===== config.mk =====
export PLATFORM = ihp-sg13g2
export DESIGN_NAME = display_scanner
export DESIGN_NICKNAME = d
export VERILOG_FILES = /design/src/rtl/display_scanner_pkg.sv /design/src/rtl/display_scanner_tick_gen.sv /design/src/rtl/display_scanner.sv
export SDC_FILE = /design/constraint.sdc
export NUM_CORES = 1
export LEC_CHECK = 0
export ABC_CLOCK_PERIOD_IN_PS = 2000
export BUFFER_PORTS_ARGS = -buffer_cell sg13g2_buf_2
export CAP_MARGIN = 20
export CORE_ASPECT_RATIO = 1.1
export CORE_UTILIZATION = 34
export DETAILED_ROUTE_END_ITERATION = 10
export GPL_TIMING_DRIVEN = 0
export PLACE_DENSITY = 0.53
export SLEW_MARGIN = 10
export SYNTH_ARGS = -nofsm -noshare
export SYNTH_HDL_FRONTEND = slang
export SYNTH_HIERARCHICAL = 1
export SYNTH_SLANG_ARGS = --single-unit

===== constraint.sdc =====
create_clock -name clk -period 2 [get_ports clk]
set_input_delay 0.4 -clock clk [delete_from_list [all_inputs] [get_ports clk]]
set_output_delay 0.4 -clock clk [all_outputs]
set_load 0.1 [all_outputs]

===== src/rtl/display_scanner_pkg.sv =====
// Shared constants, FSM states and anode decode for the digit scanner.
// No logic of its own; pure definitions.
// No flow control.
package display_scanner_pkg;

  localparam int NUM_DIGITS = 8;
  localparam int SEL_W      = 3;
  localparam logic [NUM_DIGITS-1:0] AN_OFF = 8'hFF;

  typedef enum logic {
    ST_BLANK = 1'b0,
    ST_SHOW  = 1'b1
  } scan_state_t;

  // Active-low one-hot anode pattern for one digit, or all-off if that digit is masked.
  function automatic logic [NUM_DIGITS-1:0] an_decode(
    input logic [SEL_W-1:0]      sel,
    input logic [NUM_DIGITS-1:0] mask
  );
    logic [NUM_DIGITS-1:0] r;
    r = AN_OFF;
    if (mask[sel]) r[sel] = 1'b0;
    return r;
  endfunction

endpackage


===== src/rtl/display_scanner_tick_gen.sv =====
// Slot prescaler: counts 0..DIV-1 while enabled, pulses tick on the last count.
// tick is combinational from the registered count (same cycle as count == DIV-1).
// en low freezes the count and suppresses tick; no other stall source.
module tick_gen #(
  parameter int DIV = 100000,
  localparam int W  = $clog2(DIV)
) (
  input  logic         clk,
  input  logic         rst,
  input  logic         en,
  output logic         tick,
  output logic [W-1:0] count
);

  localparam logic [W-1:0] LAST = W'(DIV - 1);

  // Last cycle of a slot; masked during reset so no partial slot completes.
  assign tick = en && !rst && (count == LAST);

  // Free-running slot counter, held while disabled.
  always_ff @(posedge clk) begin
    if (rst) begin
      count <= '0;
    end else if (en) begin
      if (count == LAST) count <= '0;
      else               count <= count + W'(1);
    end
  end

endmodule


===== src/rtl/display_scanner.sv =====
// Multiplexed 8-digit anode scanner with per-slot dead time and digit mask.
// an/choice registered: new digit and blanking appear together one edge after slot_tick.
// en low freezes the scan and blanks all anodes from the next edge.
module display_scanner
  import display_scanner_pkg::*;
#(
  parameter int SCAN_DIV     = 100000,
  parameter int BLANK_CYCLES = 1000
) (
  input  logic                  clk,
  input  logic                  rst,
  input  logic                  en,
  input  logic [NUM_DIGITS-1:0] digit_mask,
  output logic [SEL_W-1:0]      choice,
  output logic [NUM_DIGITS-1:0] an,
  output logic                  slot_tick
);

  localparam int CW = $clog2(SCAN_DIV);
  // Count value on whose edge the dead time ends; zero dead time means "always past it".
  localparam logic [CW-1:0] BLANK_LAST = (BLANK_CYCLES == 0) ? '0 : CW'(BLANK_CYCLES - 1);

  logic [CW-1:0] count;
  logic          tick;
  scan_state_t   state;
  logic [SEL_W-1:0] next_choice;

  tick_gen #(.DIV(SCAN_DIV)) u_tick_gen (
    .clk   (clk),
    .rst   (rst),
    .en    (en),
    .tick  (tick),
    .count (count)
  );

  assign slot_tick   = tick;
  assign next_choice = choice + SEL_W'(1);

  // Scan FSM: choice, state and anode drive all update on the same edge so they never disagree.
  always_ff @(posedge clk) begin
    if (rst) begin
      state  <= ST_BLANK;
      choice <= '0;
      an     <= AN_OFF;
    end else if (!en) begin
      state <= ST_BLANK;
      an    <= AN_OFF;
    end else if (tick) begin
      // Slot boundary: step to the next digit; with no dead time it lights immediately.
      choice <= next_choice;
      if (BLANK_CYCLES == 0) begin
        state <= ST_SHOW;
        an    <= an_decode(next_choice, digit_mask);
      end else begin
        state <= ST_BLANK;
        an    <= AN_OFF;
      end
    end else begin
      case (state)
        ST_SHOW: begin
          an <= an_decode(choice, digit_mask);
        end
        default: begin
          // A resumed slot may already be past the dead time, so compare with >=.
          if (count >= BLANK_LAST) begin
            state <= ST_SHOW;
            an    <= an_decode(choice, digit_mask);
          end else begin
            an    <= AN_OFF;
          end
        end
      endcase
    end
  end

endmodule


# Word-level counts from Yosys, hierarchy flattened
# Index checks and enable logic that the tools add are counted.
[totals]
ff_bits = 29
input_bits = 11
out_inout_bits = 12
word_cells = 28
[classes]
add_sub_neg = 2
magnitude_cmp = 3
eq_ne = 1
muxes = 10
bitwise = 2
n_reduce_logical = 6
[ops]
columns = ["op", "count"]
rows = [
  ["8-bit 2-to-1 mux", 3],
  ["17-bit by 1-bit adder with 17-bit output (second input constant)", 1],
  ["17-bit equality test (second input constant)", 1],
  ["17-bit by 10-bit greater-or-equal comparator with 1-bit output (second input constant)", 1],
  ["17-bit 2-to-1 mux", 1],
  ["8-bit NOT", 1],
  ["3-bit by 4-bit less-than comparator with 1-bit output (second input constant)", 1],
  ["1-bit 2-to-1 mux", 4],
  ["3-bit by 1-bit adder with 3-bit output (second input constant)", 1],
  ["1-bit binary-select mux with 3-bit select", 1],
  ["1-bit demux with 3-bit select", 1],
  ["3-bit by 1-bit greater-or-equal comparator with 1-bit output (second input constant)", 1],
  ["1-bit logical AND", 3],
  ["3-bit OR reduction", 1],
  ["2-bit AND reduction", 1],
  ["1-bit logical NOT", 1],
  ["1-bit NOT", 1],
]

# Longest topological paths before layout
# Gate-level depths: netlist of run 1.
[depth]
depth_word = 8
depth_mapped = 6
ltp_nobuf = 6

# By module
# Netlist of run 1, hierarchy kept.
[by_module_without_submodules]
columns = ["module", "instances", "cells_per_inst", "area_each_um2", "seq_area_each_um2"]
rows = [
  ["tick_gen", 1, 92, 1594.9, 832.8],
  ["display_scanner", 1, 56, 1028.8, 587.9],
]

# Worst setup path after synthesis of run 1
# Ideal clock, no wire load.
[synth_path]
path_kind = "input to register"
startpoint = "in en"
endpoint = "reg choice[2]"
setup_ns = 0.124
t_arrival_ns = 2.642
required_time_ns = 1.876
path_slack_ns = -0.766
cell_stages = 6
n_path_buf = 0
path_cell_list = "and4_1 > nand2b_1 > nor4_1 > nand4_1 > xor2_1 > nor2_1"
[synth_via]
elab_chain_len = 3
[synth_rtl]
columns = ["item", "line", "text"]
rows = [
  ["from (decl)", "display_scanner.sv:12", "input logic en,"],
  ["1-bit logical AND (2 in series)", "display_scanner_tick_gen.sv:18", "assign tick = en && !rst && (count == LAST);"],
  ["named net slot_tick", "display_scanner.sv:16", "output logic slot_tick"],
  ["2-bit AND reduction (no line)", "n/a", ""],
  ["to (signal assigned)", "display_scanner.sv:50", "choice <= next_choice;"],
  ["to (decl)", "display_scanner.sv:14", "output logic [SEL_W-1:0] choice,"],
]
# The timed path passes the listed nets, and every way through them passes these cells.
# A chain may end at the register's enable or synchronous reset.

# Worst setup path after layout of run 1
[layout_path]
startpoint = "in en"
endpoint = "out slot_tick"
[layout_via]
elab_chain_len = 2
[layout_rtl]
columns = ["item", "line"]
rows = [
  ["1-bit logical AND (2 in series)", "display_scanner_tick_gen.sv:18"],
  ["to (decl)", "display_scanner.sv:16"],
]
# Every way passes these cells.

==> impl_metrics.ini, run 1 <==
[final_layout]
syn_to_final_growth_pct = 22.96
drive_above_1_share_pct = 17.67
layout_common_cells = 29 x dfrbpq_1, 29 x tiehi, 22 x nor2_1, 22 x buf_2, 16 x nand4_1
stdcell_count = 215
antennaDiodeCount = 0
fin_nets = 225
final_util_pct = 42.82

[clocking]
h-tree-depth = 3
clock_latency_ns = 0.22
clock_sinks = 29
cts_buffers = 9
cts_tree = done
root_buffer = buf_4
post-cts-setup-buffers = 0
cts_buffer_depth = 2
path_clk_slew_ns = 0.03

[floorplan]
dieArea_um2 = 15100
initial_utilization_pct = 34.83
io_pins = 23
fp.dieW_um = 118.8
die_h_um = 127.1
rows = 24
coreArea_um2 = 7533
taps = 0

[worst_setup_path]
worst_ep_arrival_time_ns = 1.47
critPathMaxStageDelay_ns = 0.26
critPathMaxFanout = 8
start_kind = input port
crit_type = input port to output port
r2r_start = u_tick_gen/count[11]
r2r_slack_ns = 0.54
rr_worst_depth = 7
cp-startpoint = en
cp_cell_sequence = buf_2 > buf_1 > and4_1 > nand2b_1 > nor4_2 > buf_4
endpoint_kind = output port
required_ns = 1.60
slowest_stage = buf_4
crit_end = slot_tick
worstReg2RegEnd = an[3]

[sta]
fin_crit_sh_pct = 93.30
setup_tns_ns = 0
rsz0062_at_grt = no
tightest_slew_ns = 0.3086
setup_violations = 0
final.setup_skew_ns = 0.006978
hold_violations = 0
relSlewSlack_pct = 87.69
clock.fmax_mhz = 535.9
drv_slew = 0
min_period_ns = 1.866
drv_fanout = 0

[global_route]
grt_pass1_vias = 1178
gr-total-overflow = 0
grt_pass1_wl_um = 7164
grt_max_degree = 9
grtUsageTotal_pct = 4.463
grt_antenna_before_repair = 0

[logic_synthesis]
synth-xor-area-share_pct = 10.51
postSynthCellCount = 148
synth_area_per_cell_um2 = 17.73
ys_types = 26
synth.cell_area_um2 = 2624
yosys.area.top_type = dfrbpq_1
yosysTopAreaCellShare_pct = 54.15
synth_comb_area_leader = simple AND/OR/NAND/NOR gates
yosysSeqAreaShare_pct = 54.15
synth_seq_cells = 29
synth_compound_area_share_pct = 1.867
yosys_warnings = 4
synth-simple-area-share_pct = 29.67
synth_area_leaders = dfrbpq_1 54%, nand4_1 6.6%, xnor2_1 6.6%, nor2_1 6.1%, xor2_1 3.9%
synth_mux_area_share_pct = 0

[route]
first_pass_iters = 5
routed_wl_um = 4494
ant_nets = 0
vias = 1179
vias_per_cell = 5.484
drt_iter0_drc = 57
wire_per_inst_um = 20.90
drc = 0

[power_and_ir_drop]
leakagePower_nw = 275.5
p_per_area_nw_per_um2 = 342.1
vdd_drop_max_mv = 2.287

[min_path]
worstHoldPathType = register to register

[placement]
portBuffers = 22
place_hpwl_um = 3508
gp_congestion = 0.4411
placedCellCount = 203

[run_status]
status = finished clean

[job]
cap_violations = 0
==> kinds of logic (layout without fill, tap and decap cells) <==
kind of cell           after synthesis  count (layout)
other                                2              29
flip-flops                          29              29
AO/OA/AOI/OAI                        5               5
AND/OR/NAND/NOR                     82              82
buffers and inverters               11              51
XOR/XNOR                            19              19
==> worst max-delay path: cells and delay by family <==
family	cells	cell delay (ns)
AND/OR/NAND/NOR	3	0.57
buffers and inverters	3	0.48
==> metrics by stage <==
step	hold slack, ns	power, mW	setup slack (ns)	cell area (um2)
after floorplan	0.3186	0.7908	-0.03386	2830
after global placement	0.3367	0.8024	0.2125	3030
after detailed placement	0.3390	0.8050	0.06904	3074
after CTS	0.3521	1.115	0.06589	3221
after global routing	0.3658	1.147	0.02222	3226
final	0.3605	1.104	0.1340	3226
==> Yosys cell counts, drive strengths merged <==
master / number
a21o: 1
a21oi: 2
and2: 4
and4: 3
buf: 4
dfrbpq: 29
inv: 7
nand2: 6
nand2b: 7
nand3: 6
nand4: 16
nor2: 22
nor2b: 3
nor3: 3
nor4: 10
o21ai: 2
or2: 1
or3: 1
tiehi: 2
xnor2: 12
xor2: 7
==> area by class of cell <==
| cell class | instances | area (um2) |
|---|---|---|
| Buffer | 4 | 45.36 |
| Clock buffer | 9 | 130.6 |
| Clock inverter | 3 | 16.33 |
| Fill cell | 490 | 4307 |
| Inverter | 7 | 39.92 |
| Multi-Input combinational cell | 106 | 1114 |
| Sequential cell | 29 | 1421 |
| Tie cell | 29 | 210.5 |
| Timing Repair Buffer | 28 | 248.6 |
==> power by group <==
| group | internal (mW) | switching (mW) | total (mW) |
|---|---|---|---|
| clock | 0.168 | 0.137 | 0.306 |
| sequential | 0.766 | 0.00361 | 0.769 |
| combinational | 0.0105 | 0.0180 | 0.0285 |
==> flip-flops by register name, summed over array words and instances (netlist names) <==
register	flops
choice	3
state	1
u_tick_gen/count	17
an	8
==> worst min-delay path by stage <==
stage | depth (start not counted) | startpoint | end
global route | 2 | u_tick_gen/count[14] | u_tick_gen/count[14]
global placement | 2 | u_tick_gen/count[15] | u_tick_gen/count[16]
floorplan | 2 | u_tick_gen/count[13] | u_tick_gen/count[13]
CTS | 2 | u_tick_gen/count[14] | u_tick_gen/count[14]
detailed placement | 2 | u_tick_gen/count[14] | u_tick_gen/count[14]
finish | 2 | u_tick_gen/count[14] | u_tick_gen/count[14]
==> routing by layer <==
metal	track usage [%]	part of all wire [%]	up-vias	routed length [um]
Metal1	-	-	641	-
Metal3	5.432	36	29	1619
Metal4	0.1918	3.6	0	160
Metal2	13.33	60	509	2714
Metal5	0	0	-	0
==> what timing repair did <==
| action | CTS | global route |
|---|---|---|
| resized for setup | 0 | 1 |
| hold endpoints to repair | 0 | 0 |
| setup endpoints to repair | 0 | 1 |
| hold buffers | 0 | 0 |
(Power assumes the default switching activity.)
==> run 2: changes to the inputs <==
--- a/config.mk
+++ b/config.mk
@@ -9,11 +9,10 @@
 export BUFFER_PORTS_ARGS = -buffer_cell sg13g2_buf_2
 export CAP_MARGIN = 20
 export CORE_ASPECT_RATIO = 1.1
-export CORE_UTILIZATION = 34
+export CORE_UTILIZATION = 50
 export DETAILED_ROUTE_END_ITERATION = 10
 export GPL_TIMING_DRIVEN = 0
-export PLACE_DENSITY = 0.53
-export SLEW_MARGIN = 10
+export PLACE_DENSITY = 0.73
 export SYNTH_ARGS = -nofsm -noshare
 export SYNTH_HDL_FRONTEND = slang
 export SYNTH_HIERARCHICAL = 1
==> impl_metrics.ini, run 2 (synthesis results as in run 1) <==
[floorplan]
dieArea_um2 = 11550
rows = 19
coreArea_um2 = 4930
fp.dieW_um = 104.1
initial_utilization_pct = 53.22
die_h_um = 111.0
taps = 0
io_pins = 23

[final_layout]
stdcell_count = 219
fill_cells = 252
regMostFlops = u_tick_gen/count
largest_register_ffs = 17
layout_common_cells = 29 x dfrbpq_1, 29 x tiehi, 22 x nor2_1, 22 x buf_2, 16 x nand4_1
drive_above_1_share_pct = 17.35
syn_to_final_growth_pct = 24.07
fin_nets = 229
antennaDiodeCount = 0
reg_top3 = u_tick_gen/count (17), an (8), choice (3)

[worst_setup_path]
r2r_start = u_tick_gen/count[11]
rr_worst_depth = 8
start_kind = input port
critPathTopFamily = simple AND/OR/NAND/NOR gates
critPathMaxStageDelay_ns = 0.24
endpoint_kind = output port
slowest_stage = and4_1
cp_cell_sequence = buf_2 > buf_1 > and4_1 > nand2b_1 > nor4_2 > buf_4
required_ns = 1.60
crit_type = input port to output port
r2r_slack_ns = 0.52
critPathMaxFanout = 8
worstReg2RegEnd = an[4]
worst_ep_arrival_time_ns = 1.48
critPathBufInv = 3

[route]
dr_wl_metal4_um = 68
wire_per_inst_um = 19.99
vias_per_cell = 5.466
ant_nets = 0
metal2_length_um = 2662
drt_iter0_drc = 56
first_pass_iters = 4
routed_wl_um = 4377
wl_metal3_um = 1645
drc = 0
vias = 1197

[power_and_ir_drop]
power_mw = 1.100
leakagePower_nw = 117.7
vdd_drop_max_mv = 3.389
p_per_area_nw_per_um2 = 337.9

[placement]
place_ws_ns = 0.05297
portBuffers = 22
gp_congestion = 0.4355
place_hpwl_um = 3320
placedCellCount = 203

[sta]
setup_violations = 0
drv_fanout = 0
layout_setup_ws_ns = 0.1172
drv_slew = 0
holdWs_ns = 0.3614
hold_violations = 0
rsz0062_at_grt = no
clock.fmax_mhz = 531.1
fin_crit_sh_pct = 94.14
tightest_slew_ns = 0.3156
relSlewSlack_pct = 87.41
min_period_ns = 1.883
final.setup_skew_ns = 0.003857

[min_path]
min_to = u_tick_gen/count[2]
whs_path_depth = 2
worstHoldPathType = register to register
min_from = u_tick_gen/count[2]

[job]
cap_violations = 0

[clocking]
holdBufCountCts = 0
clock_sinks = 29
clock_latency_ns = 0.22
path_clk_slew_ns = 0.03
h-tree-depth = 3
cts_buffer_depth = 2
root_buffer = buf_4
cts_buffers = 9
cts_tree = done

[run_status]
status = finished clean

[global_route]
grt_max_degree = 9
grtUsageTotal_pct = 5.808
grt_antenna_before_repair = 0
grt_pass1_vias = 1143
gr-total-overflow = 0
grt_pass1_wl_um = 6984
run 2: cell count changes in the layout (fill, tap and decap cells not counted), sizes merged:
| cell | change |
|---|---|
| buf | +4 |
run 2: report_power, final:
part | internal [mW] | switching, mW
Sequential | 0.766 | 0.00339
Combinational | 0.0105 | 0.0183
Clock | 0.168 | 0.134
run 2: per-layer routing:
| metal | part of all wire, % | up-vias | GRT usage (%) |
|---|---|---|---|
| Metal1 | - | 645 | - |
| Metal2 | 61 | 536 | 16.72 |
| Metal3 | 38 | 16 | 7.687 |
| Metal4 | 1.6 | 0 | 0 |
| Metal5 | 0 | - | 0 |
run 2: stage by stage:
step,setup TNS (ns),cell area [um2],util [%]
after detailed placement,0,3074,62.35
after global placement,0,3030,61.46
after floorplan,-0.03386,2830,-
after CTS,0,3221,65.33
final,0,3255,66.03
after global routing,0,3255,66.03
run 2: how the worst max path moves through the flow:
stage / from / end / slack, ns / cells past startpoint
floorplan: en / choice[2] / -0.03 / 6
global placement: en / slot_tick / 0.21 / 5
detailed placement: en / slot_tick / 0.05 / 6
CTS: en / slot_tick / 0.05 / 6
global route: en / slot_tick / 0.005 / 6
finish: en / slot_tick / 0.12 / 6
run 2: layout make-up:
class	count	area, um2	share of cell area (%)
clock inverter	3	16.33	0.5017
timing repair buffer	32	277.6	8.528
multi-input combinational	106	1114	34.23
buffer	4	45.36	1.394
inverter	7	39.92	1.226
sequential	29	1421	43.65
clock buffer	9	130.6	4.013
tie	29	210.5	6.466
run 2: timing repair:
action,CTS,global route
setup buffers,0,4
setup endpoints to repair,0,1
endpoints found under the hold margin,0,0
resized for setup,0,1
run 2: tightest hold or removal path: cells and delay by family (launching register included):
family / cells / cell delay, ns
xor gates and xnor gates: 1 / 0.09
DFF: 1 / 0.20
and+or+nand+nor: 1 / 0.04
==> run 3: changes to the inputs <==
--- a/config.mk
+++ b/config.mk
@@ -5,7 +5,7 @@
 export SDC_FILE = /design/constraint.sdc
 export NUM_CORES = 1
 export LEC_CHECK = 0
-export ABC_CLOCK_PERIOD_IN_PS = 2000
+export ABC_AREA = 1
 export BUFFER_PORTS_ARGS = -buffer_cell sg13g2_buf_2
 export CAP_MARGIN = 20
 export CORE_ASPECT_RATIO = 1.1
==> impl_metrics.ini, run 3 <==
[final_layout]
fin_nets = 248
syn_to_final_growth_pct = 21.50
reg_top3 = u_tick_gen/count (17), an (8), choice (3)
final_util_pct = 65.11
multiInputGateArea_um2 = 1040
layout_common_cells = 29 x dfrbpq_1, 29 x tiehi, 25 x nor2_1, 24 x inv_1, 24 x nand2_1
drive_above_1_share_pct = 20.17
antennaDiodeCount = 0
regMostFlops = u_tick_gen/count
largest_register_ffs = 17
layout.area.seq_um2 = 1421
stdcell_count = 238
fill_cells = 273

[logic_synthesis]
synthTopCellsByCount = 29 x dfrbpq_1, 26 x nor2_1, 24 x nand2_1
ys_types = 24
yosysMostFrequentCell = dfrbpq_1
synth_seq_cells = 29
synth_top_flop_cell = dfrbpq_1
synth_area_leaders = dfrbpq_1 54%, nor2_1 7.1%, nand2_1 6.6%, nor3_1 5.5%, nand3_1 5.2%
yosys.area.top_type = dfrbpq_1
yosysSeqAreaShare_pct = 53.78
postSynthCellCount = 174
yosys_warnings = 4
synth.cell_area_um2 = 2642
yosysTopAreaCellShare_pct = 53.78
synth_area_per_cell_um2 = 15.18

[power_and_ir_drop]
leakagePower_nw = 117.9
p_per_area_nw_per_um2 = 344.0
p_seq_share_pct = 69.4
pwr-share-clk_pct = 28.0
vdd_drop_max_mv = 2.192
intPower_mw = 0.9424
combPwrFrac_pct = 2.6
netSwitchingFraction_pct = 14.64
switchingPower_mw = 0.1616

[min_path]
min_from = u_tick_gen/count[13]
whs_path_depth = 2
worstHoldPathType = register to register

[worst_setup_path]
endpoint_kind = output port
start_kind = input port
critPathMaxFanout = 5
critPathTopFamily = simple AND/OR/NAND/NOR gates
critPathBufInv = 2
critPathMaxStageDelay_ns = 0.25
r2r_start = u_tick_gen/count[0]
worst_ep_arrival_time_ns = 1.36
cp_num_cells = 7
cp_cell_sequence = buf_2 > nand2_2 > nor2_2 > and2_1 > nand4_1 > nor2_2 > buf_2
cp-startpoint = en
required_ns = 1.60
rr_worst_depth = 10
slowest_stage = buf_2
crit_type = input port to output port

[sta]
rsz0062_at_grt = no
setup_violations = 0
clock.fmax_mhz = 568.4
holdWs_ns = 0.3268
layout_setup_ws_ns = 0.2407
fin_crit_sh_pct = 87.97
final.setup_skew_ns = 0.005530
drv_slew = 0
setup_tns_ns = 0
drv_fanout = 0
min_period_ns = 1.759
hold_violations = 0
relSlewSlack_pct = 90.63
tightest_slew_ns = 0.2350

[global_route]
grtUsageTotal_pct = 5.861
gr-total-overflow = 0
grt_max_degree = 9
grt_pass1_wl_um = 7387
grt_antenna_before_repair = 0
grt_pass1_vias = 1241

[placement]
place_hpwl_um = 3509
portBuffers = 22
placedCellCount = 226
gp_congestion = 0.4355
place_ws_ns = 0.2327

[clocking]
path_clk_slew_ns = 0.03
clock_sinks = 29
h-tree-depth = 3
holdBufCountCts = 0
postCtsResizedCells = 0
cts_tree = done
post-cts-setup-buffers = 0
clock_latency_ns = 0.21
cts_buffer_depth = 2
root_buffer = buf_4
cts_buffers = 9

[floorplan]
taps = 0
rows = 19
io_pins = 23
coreArea_um2 = 4930
initial_utilization_pct = 53.59
fp.dieW_um = 104.3
die_h_um = 111.2
dieArea_um2 = 11600

[route]
wl_metal3_um = 1739
drc = 0
dr_wl_metal4_um = 57
ant_nets = 0
vias_per_cell = 5.227
drt_iter0_drc = 85
vias = 1244
routed_wl_um = 4460
metal2_length_um = 2663
wire_per_inst_um = 18.74
first_pass_iters = 4

[run_status]
status = finished clean

[job]
cap_violations = 0
[run 3: through the flow]
stage / power (mW) / instance area (um2)
2_1_floorplan: 0.7903 / 2841
3_3_place_gp: 0.8006 / 3041
3_5_place_dp: 0.8020 / 3063
4_1_cts: 1.113 / 3210
5_1_grt: 1.143 / 3210
6_report: 1.104 / 3210
[run 3: power by group through the flow]
stage | logic [mW] | clock network (mW) | registers (mW)
2_1_floorplan | 0.0167 | 0 | 0.774
3_3_place_gp | 0.0268 | 0 | 0.774
3_5_place_dp | 0.0281 | 0 | 0.774
4_1_cts | 0.0281 | 0.319 | 0.766
5_1_grt | 0.0327 | 0.345 | 0.765
6_report | 0.0292 | 0.309 | 0.766
[run 3: layer usage]
metal | GRT usage (%) | share of wire [%] | vias to the layer above
Metal3 | 8.003 | 39 | 16
Metal4 | 0 | 1.3 | 0
Metal2 | 16.53 | 60 | 545
Metal1 | - | - | 683
Metal5 | 0 | 0 | -
[run 3: logic make-up after synthesis]
family,Yosys count,share of synthesized area (%)
and+or+nand+nor,101,32.55
buffers and inverters,25,6.456
DFF,29,53.78
other,2,0.5495
AOI/OAI and AO/OA,17,6.662
[run 3: worst paths after layout]
| kind | endpoint | slack, ns |
|---|---|---|
| setup / recovery | slot_tick | 0.24 |
| hold / removal | u_tick_gen/count[13] | 0.33 |
| setup reg to reg | choice[2] | 0.65 |
| hold reg to reg | u_tick_gen/count[13] | 0.33 |
[run 3: layout make-up]
class | instances | area share [%]
inverters | 23 | 4.353
clock inverters | 3 | 0.5088
multi-input cells | 118 | 32.39
repair buffers | 25 | 6.897
clock buffers | 9 | 4.070
plain buffers | 2 | 0.9610
tie cells | 29 | 6.557
flip-flops and latches | 29 | 44.26
[run 3: worst register-to-register path, stage delays in order (launching register included)]
cell      delay [ns]
dfrbpq_1        0.20
nand2_2         0.09
nor2_2          0.12
and2_1          0.14
nand4_1         0.16
nor2_2          0.13
nand2_1         0.09
nor2_1          0.09
inv_1           0.06
o21ai_1         0.09
a21oi_1         0.05
